$ cat src/rtl/uart_pkg.sv
// ============================================================================
// Module      : uart_pkg
// Description : Shared UART types and constants (receiver FSM states, widths).
// Revision    : 1.0 - initial release
// ============================================================================
`default_nettype none

package uart_pkg;

    localparam int   UART_DATA_W   = 8;
    localparam logic UART_IDLE_LVL = 1'b1;

    typedef enum logic [1:0] {
        IDLE  = 2'd0,
        START = 2'd1,
        DATA  = 2'd2,
        STOP  = 2'd3
    } rx_state_t;

endpackage : uart_pkg

`default_nettype wire

$ cat src/rtl/uart_rx_sipo.sv
// ============================================================================
// Module      : SIPO
// Description : Serial-in parallel-out register, shifts right with MSB in so
//               an LSB-first stream lands in natural bit order.
// Revision    : 1.0 - initial release
// ============================================================================
`default_nettype none

module SIPO
    import uart_pkg::*;
(
    input  logic                   clk,
    input  logic                   rst,
    input  logic                   shift_en,
    input  logic                   d_in,
    output logic [UART_DATA_W-1:0] d_out
);

    logic [UART_DATA_W-1:0] r_data;

    always_ff @(posedge clk or posedge rst) begin
        if (rst) begin
            r_data <= '0;
        end else if (shift_en) begin
            r_data <= {d_in, r_data[UART_DATA_W-1:1]};
        end
    end

    assign d_out = r_data;

endmodule : SIPO

`default_nettype wire

$ cat src/rtl/uart_rx.sv
// ============================================================================
// Module      : uart_rx
// Description : 8N1 UART receiver with mid-bit sampling and a one-entry
//               valid/ready output holding register.
// Revision    : 1.0 - initial release
// ============================================================================
`default_nettype none

module uart_rx
    import uart_pkg::*;
#(
    parameter int CLKS_PER_BIT = 16
) (
    input  logic                   rx_clk,
    input  logic                   rx_rst,
    input  logic                   rx_en,
    input  logic                   rx_i,
    output logic [UART_DATA_W-1:0] rx_o_data,
    output logic                   rx_o_data_valid,
    input  logic                   rx_i_ready,
    output logic                   rx_o_frame_err,
    output logic                   rx_o_overrun
);

    localparam int CNT_W = $clog2(CLKS_PER_BIT);
    localparam int IDX_W = $clog2(UART_DATA_W);

    localparam logic [CNT_W-1:0] c_HALF_LAST = CNT_W'(CLKS_PER_BIT / 2 - 1);
    localparam logic [CNT_W-1:0] c_BIT_LAST  = CNT_W'(CLKS_PER_BIT - 1);
    localparam logic [CNT_W-1:0] c_CNT_ONE   = CNT_W'(1);
    localparam logic [IDX_W-1:0] c_IDX_LAST  = IDX_W'(UART_DATA_W - 1);
    localparam logic [IDX_W-1:0] c_IDX_ONE   = IDX_W'(1);

    logic                   r_sync1;
    logic                   r_rx_s;
    logic                   r_rx_prev;
    rx_state_t              r_state;
    rx_state_t              w_state_nxt;
    logic [CNT_W-1:0]       r_cnt;
    logic [CNT_W-1:0]       w_cnt_nxt;
    logic [IDX_W-1:0]       r_bit_idx;
    logic [IDX_W-1:0]       w_bit_idx_nxt;
    logic                   w_start_det;
    logic                   w_shift;
    logic                   w_stop_sample;
    logic                   w_commit;
    logic [UART_DATA_W-1:0] w_shift_data;
    logic [UART_DATA_W-1:0] r_data;
    logic                   r_valid;
    logic                   r_frame_err;
    logic                   r_overrun;

    // Two-flop synchroniser plus previous-sample register for edge detect.
    always_ff @(posedge rx_clk or posedge rx_rst) begin
        if (rx_rst) begin
            r_sync1   <= UART_IDLE_LVL;
            r_rx_s    <= UART_IDLE_LVL;
            r_rx_prev <= UART_IDLE_LVL;
        end else begin
            r_sync1   <= rx_i;
            r_rx_s    <= r_sync1;
            r_rx_prev <= r_rx_s;
        end
    end

    assign w_start_det = ~r_rx_s & r_rx_prev;

    always_ff @(posedge rx_clk or posedge rx_rst) begin
        if (rx_rst) begin
            r_state   <= IDLE;
            r_cnt     <= '0;
            r_bit_idx <= '0;
        end else begin
            r_state   <= w_state_nxt;
            r_cnt     <= w_cnt_nxt;
            r_bit_idx <= w_bit_idx_nxt;
        end
    end

    always_comb begin
        w_state_nxt   = r_state;
        w_cnt_nxt     = r_cnt;
        w_bit_idx_nxt = r_bit_idx;
        w_shift       = 1'b0;
        w_stop_sample = 1'b0;

        if (!rx_en) begin
            // Abandon any frame silently; the output register is untouched.
            w_state_nxt   = IDLE;
            w_cnt_nxt     = '0;
            w_bit_idx_nxt = '0;
        end else begin
            case (r_state)
                IDLE: begin
                    w_cnt_nxt     = '0;
                    w_bit_idx_nxt = '0;
                    if (w_start_det) begin
                        w_state_nxt = START;
                    end
                end
                START: begin
                    if (r_cnt == c_HALF_LAST) begin
                        w_cnt_nxt     = '0;
                        w_bit_idx_nxt = '0;
                        w_state_nxt   = r_rx_s ? IDLE : DATA;
                    end else begin
                        w_cnt_nxt = r_cnt + c_CNT_ONE;
                    end
                end
                DATA: begin
                    if (r_cnt == c_BIT_LAST) begin
                        w_cnt_nxt = '0;
                        w_shift   = 1'b1;
                        if (r_bit_idx == c_IDX_LAST) begin
                            w_state_nxt = STOP;
                        end else begin
                            w_bit_idx_nxt = r_bit_idx + c_IDX_ONE;
                        end
                    end else begin
                        w_cnt_nxt = r_cnt + c_CNT_ONE;
                    end
                end
                STOP: begin
                    if (r_cnt == c_BIT_LAST) begin
                        w_cnt_nxt     = '0;
                        w_stop_sample = 1'b1;
                        w_state_nxt   = IDLE;
                    end else begin
                        w_cnt_nxt = r_cnt + c_CNT_ONE;
                    end
                end
                default: begin
                    w_state_nxt   = IDLE;
                    w_cnt_nxt     = '0;
                    w_bit_idx_nxt = '0;
                end
            endcase
        end
    end

    assign w_commit = w_stop_sample & r_rx_s;

    SIPO u_sipo (
        .clk      (rx_clk),
        .rst      (rx_rst),
        .shift_en (w_shift),
        .d_in     (r_rx_s),
        .d_out    (w_shift_data)
    );

    // A consumer transfer on the commit edge frees the slot for the new byte.
    always_ff @(posedge rx_clk or posedge rx_rst) begin
        if (rx_rst) begin
            r_data      <= '0;
            r_valid     <= 1'b0;
            r_frame_err <= 1'b0;
            r_overrun   <= 1'b0;
        end else begin
            r_frame_err <= w_stop_sample & ~r_rx_s;
            r_overrun   <= 1'b0;
            if (w_commit) begin
                if (!r_valid || rx_i_ready) begin
                    r_data  <= w_shift_data;
                    r_valid <= 1'b1;
                end else begin
                    r_overrun <= 1'b1;
                end
            end else if (r_valid && rx_i_ready) begin
                r_valid <= 1'b0;
            end
        end
    end

    assign rx_o_data       = r_data;
    assign rx_o_data_valid = r_valid;
    assign rx_o_frame_err  = r_frame_err;
    assign rx_o_overrun    = r_overrun;

endmodule : uart_rx

`default_nettype wire

$ cat config.mk
export PLATFORM = asap7
export DESIGN_NAME = uart_rx
export DESIGN_NICKNAME = d
export VERILOG_FILES = /design/src/rtl/uart_pkg.sv /design/src/rtl/uart_rx_sipo.sv /design/src/rtl/uart_rx.sv
export SDC_FILE = /design/constraint.sdc
export NUM_CORES = 1
export LEC_CHECK = 0
export BUFFER_PORTS_ARGS = -buffer_cell BUFx2_ASAP7_75t_R
export CAP_MARGIN = 5
export CORE_ASPECT_RATIO = 0.6
export CORE_MARGIN = 1
export CORE_UTILIZATION = 38
export CORNER = TC
export DETAILED_ROUTE_END_ITERATION = 6
export GPL_ROUTABILITY_DRIVEN = 0
export SYNTH_ARGS = -nofsm -noshare
export SYNTH_HDL_FRONTEND = slang
export SYNTH_SLANG_ARGS = --single-unit
$ cat constraint.sdc
# times in ps, capacitances in fF
create_clock -name rx_clk -period 299 [get_ports rx_clk]
set_input_delay 14.95 -clock rx_clk [delete_from_list [all_inputs] [get_ports rx_clk]]
set_output_delay 14.95 -clock rx_clk [all_outputs]
set_load 2 [all_outputs]
Word level (Yosys, flattened, before mapping) --
Cells that the tools add are included. W data, S select, Z words.
Cells by class: add/subtract/negate cells 2, equality and inequality tests 14, multiplexer cells 27, bitwise operators 4, reduce and logical (&&, ||, !) cells 10
Operator list (number):
- $ne A3 B3 Y1 const B | 6
- $mux W2 | 7
- $mux W3 | 4
- $mux W4 | 3
- $pmux W4 S3 | 1
- $mux W1 | 10
- $pmux W3 S3 | 1
- $pmux W2 S4 | 1
- $reduce_and A5 Y1 | 1
- $add A4 B1 Y4 const B | 1
- $eq A2 B2 Y1 const B | 2
- $eq A4 B3 Y1 const B | 1
- $eq A4 B4 Y1 const B | 1
- $ne A4 B1 Y1 const B | 1
- $reduce_and A2 Y1 | 2
- $reduce_and A4 Y1 | 1
- $add A3 B1 Y3 const B | 1
- $and A1 B1 Y1 | 3
- $eq A3 B3 Y1 const B | 1
- $eq A2 B1 Y1 const B | 1
- $logic_not A2 Y1 | 1
- $ne A2 B1 Y1 const B | 1
- $reduce_bool A2 Y1 | 1
- $reduce_or A2 Y1 | 1
- other kinds (4) | 4
Storage, ports and cells: bits in registers 31, input bits 5, word-level logic and storage cells 68

Longest topological paths before layout --
Gate-level depths: netlist of run 1.
depth after elaboration 7, depth in mapped cells 6, mapped depth without buffers 4

By module --
From an unflattened synthesis of run 1, not the netlist that was laid out.
Unflattened totals: cells, all modules 146, area total of the unflattened synthesis 21.885 µm²
Modules (own cells, without submodules):
- uart_rx | instances 1, cells each 109, area each 16.563 µm², seq. area each 8.719 µm²
- SIPO | instances 1, cells each 37, area each 5.322 µm², seq. area each 3.033 µm²

Least setup slack after synthesis of run 1 --
Ideal clock, no wire load.
path kind register -> register, start point reg r_cnt[1], end point reg r_bit_idx[2], setup time 28.2 ps, data arrival time 247.7 ps, data required time 270.8 ps, setup slack 23.1 ps, stages on the path, launching flop included 6, period minus slack after synthesis 275.9 ps, cell sequence DFFASRHQNx1 > OR4x2 > OR4x1 > BUFx6f > OR3x1 > AOI22x1
On the way: cells in the longest elaborated chain, start to end 3, elaborated cells between the ends (all ways) 5, classes of those cells 4 x eq/ne; 1 x reduce/logical
Ends and longest elaborated chain:
- from (decl) | line uart_rx.sv:39 | logic [CNT_W-1:0] r_cnt;
- from (signal assigned) | line uart_rx.sv:75 | r_cnt <= w_cnt_nxt;
- $eq A4 B4 Y1 / $eq A4 B3 Y1 (equally long branches) | line uart_rx.sv:111, uart_rx.sv:102
- $ne A3 B3 Y1 (no source line)
- $reduce_and A4 Y1 (no source line) (*)
- to (signal assigned) | line uart_rx.sv:76 | r_bit_idx <= w_bit_idx_nxt;
- to (decl) | line uart_rx.sv:41 | logic [IDX_W-1:0] r_bit_idx;
Mark *: on every way between the ends. The rest lies on a longest branch, timed or not. A chain may end at the register's enable or synchronous reset.

Final worst setup path of run 1 --
start point reg r_cnt[3], end point reg r_data[6], in the netlist rx_o_data[6]
On the way: cells in the longest elaborated chain, start to end 6
Ends and longest elaborated chain:
- $eq A4 B4 Y1 | line uart_rx.sv:124 | if (r_cnt == c_BIT_LAST) begin
- $mux W1 | line uart_rx.sv:124
- $mux W1 | line uart_rx.sv:93 | case (r_state)
- $mux W1 | line uart_rx.sv:87 | if (!rx_en) begin
- $and A1 B1 Y1 | line uart_rx.sv:141 | assign w_commit = w_stop_sample & r_rx_s;
- $reduce_and A2 Y1 (no source line)
- to (signal assigned) | line uart_rx.sv:163 | r_data <= w_shift_data;
- to (decl) | line uart_rx.sv:48 | logic [UART_DATA_W-1:0] r_data;
No other way between the ends.

==> impl_metrics.ini, run 1 <==
[sta]
timing.max_slew.rel_slack_pct = 47.36
whs_ps = -0.9626
tns_ps = 0
grt_setup_unrepaired = no
setup_slack_ps = 33.06
finalSetupViolCount = 0
report.final.hold_viol_count = 5
tightestPinTransition_ps = 168.5
slew_violations = 0
timing.fmax_mhz = 3760
fin_skew_ps = 3.873
final_period_util_pct = 88.94
layout_min_cycle_time_ps = 265.9

[detailed_routing]
wl_per_cell_um = 1.556
drt_iter0_drc = 41
routed-via-count = 1444
wl_um = 378
postRouteAntennaNets = 0
drt_drc_violations_left = 0
drt_pass1_iterations = 3
via_per_inst = 5.942

[worst_setup_path]
critPathMaxFanout = 8
critPathCaptureType = flop
worstSetupStartpointType = flop
count_of_cells_along_the_worst_register_to_register_path = 4
timing.critical_path.required_ps = 331
criticalPathCategory = reg -> reg
crit_arrival_ps = 297

[yosys]
ys_top_cells_by_area = DFFASRHQNx1_ASAP7_75t_R 54%, AOI21x1_ASAP7_75t_R 8.5%, AND2x2_ASAP7_75t_R 7.6%
synth_cell_area_um2 = 21.91
synth_top_area_cell = DFFASRHQNx1_ASAP7_75t_R
yosysSeqAreaShare_pct = 53.63
netlist_instances = 139
area_fraction_of_the_dominant_cell_type_after_synthesis_pct = 53.63
synth.ff_latch_count = 31
netlist-cell-type-count = 29
number_of_warnings_issued_by_yosys = 1
avgSynthCellArea_um2 = 0.1577

[clock_network]
cts_post_setup_buffers_inserted = 0
tritoncts_num_sinks = 31
clkTransAtPathRegs_ps = 28
clockBufferDepth = 2
cts-root-buf = BUFx2_ASAP7_75t_R
cts_inserted_buffers = 5
cts-htree-levels = 2
clk_latency_worst_skew_pair_ps = 50
tritoncts = built

[final_layout]
n_fill_cell = 308
antenna_cells = 0
synthToLayoutAreaGrowth_pct = 23.09
layout.core_utilization_pct = 48.67
number_of_nets_in_the_layout = 206
layout-drive-gt1-share_pct = 34.33
finalInstanceArea_um2 = 26.97

[power_and_ir_drop]
seq_power_share_pct = 48.1
power.ir.vdd_worst_mv = 3.283
p_int_uw = 137.9
p_leak_nw = 20.66
power_density_over_cell_area_nw_per_um2 = 7060
power.share.switching_pct = 27.57
power_frac_comb_pct = 8.6
share_clk_of_total_power_pct = 43.3
power.net_switching_uw = 52.50

[floorplan]
floorplan.io_pins = 16
dieWidth_um = 11.80
design.die.area_um2 = 93.03
floorplan.initialDensity_pct = 39.54
dieHeight_um = 7.882
core_region_area_um2 = 55.42
fp-row-count = 21

[global_routing]
grt.overflow.total = 0
grtUsageTotal_pct = 5.601
global_route_wire_length_before_repair_um = 649
grt_pass1_vias = 1397
grt_max_degree = 20

[placement]
placedInstanceArea_um2 = 25.72
dpl_worst_slack_ps = 33.56
io_buffers = 15
post-dp-hpwl_um = 290.2

[run_status]
violated_checks = hold timing
status = finished with violations

[hold_path]
timing.hold.worst.class = in -> async

[run]
max-cap-violations = 0
==> timing repair <==
action | CTS | global route
hold endpoints to repair | 4 | 0
gates resized for setup | 0 | 0
hold buffers | 7 | 0
setup endpoints to repair | 0 | 0
==> cell usage in the layout, fill, tap and decap left out <==
master,synthesis,routed
AOI22x1_ASAP7_75t_R,1,1
AND2x2_ASAP7_75t_R,19,19
INVx2_ASAP7_75t_R,1,1
BUFx2_ASAP7_75t_R,2,27
OR5x1_ASAP7_75t_R,1,1
INVx1_ASAP7_75t_R,21,21
OR4x2_ASAP7_75t_R,1,1
NOR2x1_ASAP7_75t_R,1,1
AOI211x1_ASAP7_75t_R,3,3
TIEHIx1_ASAP7_75t_R,1,31
BUFx8_ASAP7_75t_R,0,1
AND5x1_ASAP7_75t_R,3,3
OR2x2_ASAP7_75t_R,1,1
DFFASRHQNx1_ASAP7_75t_R,31,31
OR4x1_ASAP7_75t_R,4,4
OA211x2_ASAP7_75t_R,4,4
OAI21x1_ASAP7_75t_R,4,4
NAND2x1_ASAP7_75t_R,3,3
AO21x1_ASAP7_75t_R,1,1
NOR2x2_ASAP7_75t_R,1,1
OA21x2_ASAP7_75t_R,3,3
AND3x1_ASAP7_75t_R,3,3
XOR2x2_ASAP7_75t_R,1,1
NOR3x1_ASAP7_75t_R,1,1
OR3x1_ASAP7_75t_R,7,7
BUFx10_ASAP7_75t_R,0,1
BUFx3_ASAP7_75t_R,1,8
AOI21x1_ASAP7_75t_R,16,16
OA31x2_ASAP7_75t_R,1,1
AND4x1_ASAP7_75t_R,1,1
==> per-stage QoR <==
| step | hold slack [ps] | total power [mW] | cells |
|---|---|---|---|
| 2_1_floorplan | 4.574 | 0.1065 | 169 |
| 3_3_place_gp | 20.44 | 0.1091 | 229 |
| 3_5_place_dp | 20.52 | 0.1094 | 229 |
| 4_1_cts | 0.4660 | 0.1915 | 243 |
| 5_1_grt | 2.051 | 0.1966 | 243 |
| 6_report | -0.9626 | 0.1904 | 243 |
==> state kept, by name, summed over array words and instances, names as in the netlist <==
register	count
r_bit_idx	3
r_cnt	4
r_rx_prev	1
r_rx_s	1
r_state	2
r_sync1	1
rx_o_data	8
rx_o_data_valid	1
rx_o_frame_err	1
rx_o_overrun	1
u_sipo.d_out	8
==> final timing paths <==
| path | slack (ps) | from | to |
|---|---|---|---|
| worst max-delay path | 33 | r_cnt[3] | rx_o_data[6] |
| worst min-delay path | -1 | rx_rst | r_bit_idx[2] |
| worst max register to register | 33 | r_cnt[3] | rx_o_data[6] |
| worst min register to register | 47 | r_sync1 | r_rx_s |
| max in group asynchronous | 210 | rx_rst | u_sipo.d_out[6] |
| min in group rx_clk | 11 | rx_i | r_sync1 |
==> cell families (layout without fill, tap and decap cells) <==
family | Yosys count | count (layout) | share of synthesized area [%]
AND/OR/NAND/NOR | 46 | 46 | 19.96
AO/OA/AOI/OAI | 33 | 33 | 18.63
flip-flops | 31 | 31 | 53.63
buffers and inverters | 27 | 59 | 6.853
other | 1 | 31 | 0.1996
XOR/XNOR | 1 | 1 | 0.7319
==> cells in the mapped netlist (all sizes together) <==
cell type  instances
TIEHI              1
NAND2              3
NOR2               2
OAI21              4
OA21               3
XOR2               1
AND2              19
NOR3               1
INV               22
DFFASRHQN         31
OR4                5
AOI21             16
AOI211             3
OR5                1
AND3               3
OA31               1
AO21               1
BUF                5
AND4               1
OR2                1
OA211              4
AOI22              1
OR3                7
AND5               3
==> power by group through the flow <==
| stage | clock [mW] | combinational (mW) | sequential (mW) |
|---|---|---|---|
| after CTS | 0.0837 | 0.0162 | 0.0916 |
| after global routing | 0.0875 | 0.0174 | 0.0917 |
| after global placement | 0 | 0.0145 | 0.0947 |
| final | 0.0825 | 0.0163 | 0.0916 |
| after detailed placement | 0 | 0.0147 | 0.0947 |
| after floorplan | 0 | 0.0122 | 0.0943 |
==> per-layer routing <==
metal | global-route usage, % | routed length [µm] | up-vias
M2 | 13.31 | 163 | 794
M7 | 0 | 0 | -
M3 | 10.27 | 170 | 77
M5 | 1.284 | 9 | 0
M1 | - | - | 557
M6 | 0 | 0 | 0
M4 | 2.758 | 35 | 16
==> critical path, stage by stage, from the launching register on <==
cell and delay [ps]:
DFFASRHQNx1_ASAP7_75t_R 69, OR4x2_ASAP7_75t_R 58, OR5x1_ASAP7_75t_R 73, AND2x2_ASAP7_75t_R 33, AOI21x1_ASAP7_75t_R 12
==> area by class of cell <==
cell class / instances / area [µm²] / share of cell area [%]
repair buffers: 30 / 2.304 / 8.541
tie cells: 31 / 1.356 / 5.027
well taps: 42 / 1.225 / 4.541
multi-input cells: 80 / 8.617 / 31.95
inverters: 22 / 0.9769 / 3.622
clock buffers: 7 / 0.7436 / 2.757
flip-flops and latches: 31 / 11.75 / 43.57
Note: power is estimated with default switching activity, not from simulation.
==> run 2, diff against run 1 <==
Settings changed: REMOVE_ABC_BUFFERS from default to 1, SKIP_LAST_GASP from default to 1.
==> run 2 against run 1 <==
The flow now finishes without violations. Combinational power shrank 3%. Register-to-register slack is essentially flat. Fmax grew 0.37%. Critical path depth is the same. Highest routed layer unchanged.
==> impl_metrics.ini, run 2 (synthesis results as in run 1) <==
[detailed_routing]
wl_m3_um = 169
drt_pass1_iterations = 4
route.layer.m2.wl_um = 171
wl_per_cell_um = 1.602
wl_um = 386
routed-via-count = 1493
postRouteAntennaNets = 0
m4_routed_wl_um = 37
drt_drc_violations_left = 0
via_per_inst = 6.195
drt_iter0_drc = 23

[global_routing]
global_route_wire_length_before_repair_um = 650
global_route.usage.m2_pct = 13.91
top_usage_layer = M2
grtUsagem4_pct = 2.539
grt_pass1_vias = 1368
global_route.usage.m3_pct = 9.986
grt.overflow.total = 0
grt_max_degree = 21
grtUsageTotal_pct = 5.676

[clock_network]
cts_inserted_buffers = 5
tritoncts_num_sinks = 31
cts-htree-levels = 2
ctsResizeCount = 0
clk_latency_worst_skew_pair_ps = 51
tritoncts = built
cts-root-buf = BUFx2_ASAP7_75t_R
clkTransAtPathRegs_ps = 31
clockBufferDepth = 2

[floorplan]
floorplan.io_pins = 16
dieWidth_um = 11.80
fp-row-count = 21
dieHeight_um = 7.882
core_region_area_um2 = 55.42
floorplan.initialDensity_pct = 39.54
design.die.area_um2 = 93.03

[final_layout]
finalInstanceArea_um2 = 26.86
number_of_nets_in_the_layout = 204
synthToLayoutAreaGrowth_pct = 22.55
antenna_cells = 0
most_frequent_cells_in_the_layout = 31 x DFFASRHQNx1_ASAP7_75t_R, 31 x TIEHIx1_ASAP7_75t_R, 27 x BUFx2_ASAP7_75t_R
layout-drive-gt1-share_pct = 33.67

[power_and_ir_drop]
finalPower_uw = 189.5
power_density_over_cell_area_nw_per_um2 = 7056
p_leak_nw = 20.49
power.ir.vdd_worst_mv = 2.774

[placement]
post-dp-hpwl_um = 294.7
io_buffers = 15
placedInstanceArea_um2 = 25.60

[sta]
fin_skew_ps = 5.033
grt_setup_unrepaired = no
slew_violations = 0
finalSetupViolCount = 0
tightestPinTransition_ps = 111.3
report.final.hold_viol_count = 0
timing.fmax_mhz = 3774
timing.max_slew.rel_slack_pct = 65.22
tns_ps = 0
layout_min_cycle_time_ps = 265.0
final_period_util_pct = 88.61

[worst_setup_path]
critPathLaunch = r_cnt[3]
worstSetupStartpointType = flop
crit_arrival_ps = 296
criticalPathCategory = reg -> reg
regToRegStartpoint = r_cnt[3]
timing.critical_path.required_ps = 330
critPathMaxFanout = 8
critPathCaptureType = flop

[hold_path]
timing.hold.worst.class = in -> async

[run]
max-cap-violations = 0

[run_status]
status = complete, no violations
run 2: metal layers:
metal | share of wire [%] | vias up
M5 | 2.1 | 0
M1 | - | 553
M3 | 44 | 73
M4 | 9.6 | 14
M2 | 44 | 853
M7 | 0 | -
M6 | 0 | 0
run 2: per-stage QoR:
| step | hold WS, ps | utilization (%) | cells | setup WS, ps |
|---|---|---|---|---|
| 2_1_floorplan | 4.574 | - | 164 | 6.169 |
| 3_3_place_gp | 20.57 | 46.20 | 227 | 36.72 |
| 3_5_place_dp | 20.47 | 46.20 | 227 | 33.83 |
| 4_1_cts | 1.338 | 48.46 | 241 | 32.81 |
| 5_1_grt | 0.8007 | 48.46 | 241 | 26.86 |
| 6_report | 1.240 | 48.46 | 241 | 34.05 |
run 2: final timing paths:
check / end / slack, ps / cells past startpoint
min reg2reg: r_rx_s / 47 / 1
max reg2reg: rx_o_data[4] / 34 / 4
max: rx_o_data[4] / 34 / 4
min: rx_o_data[5] / 1 / 3
min in group rx_clk: rx_o_overrun / 4 / 4
max in group asynchronous: r_sync1 / 203 / 4
run 2: repair_timing:
| item | 4_1_cts | 5_1_grt |
|---|---|---|
| setup buffers | 0 | 0 |
| hold endpoints to repair | 15 | 0 |
| hold buffers | 7 | 0 |
run 2: layout make-up:
class | instances | area (µm²)
Multi-Input combinational cell | 80 | 8.617
Tap cell | 42 | 1.225
Sequential cell | 31 | 11.75
Clock buffer | 7 | 0.7436
Timing Repair Buffer | 28 | 2.187
Fill cell | 297 | 28.56
Inverter | 22 | 0.9769
Tie cell | 31 | 1.356
run 2: where the power goes:
part | internal (mW) | switching [mW] | total [mW]
clock | 0.0421 | 0.0398 | 0.0818
combinational | 0.00523 | 0.0105 | 0.0158
sequential | 0.0903 | 0.00160 | 0.0919
total | 0.138 | 0.0519 | 0.190
run 2: critical path, cell delays in order, from the launching register on:
cell and delay (ps):
DFFASRHQNx1_ASAP7_75t_R 69, OR4x2_ASAP7_75t_R 58, OR5x1_ASAP7_75t_R 72, AND2x2_ASAP7_75t_R 33, AOI21x1_ASAP7_75t_R 13
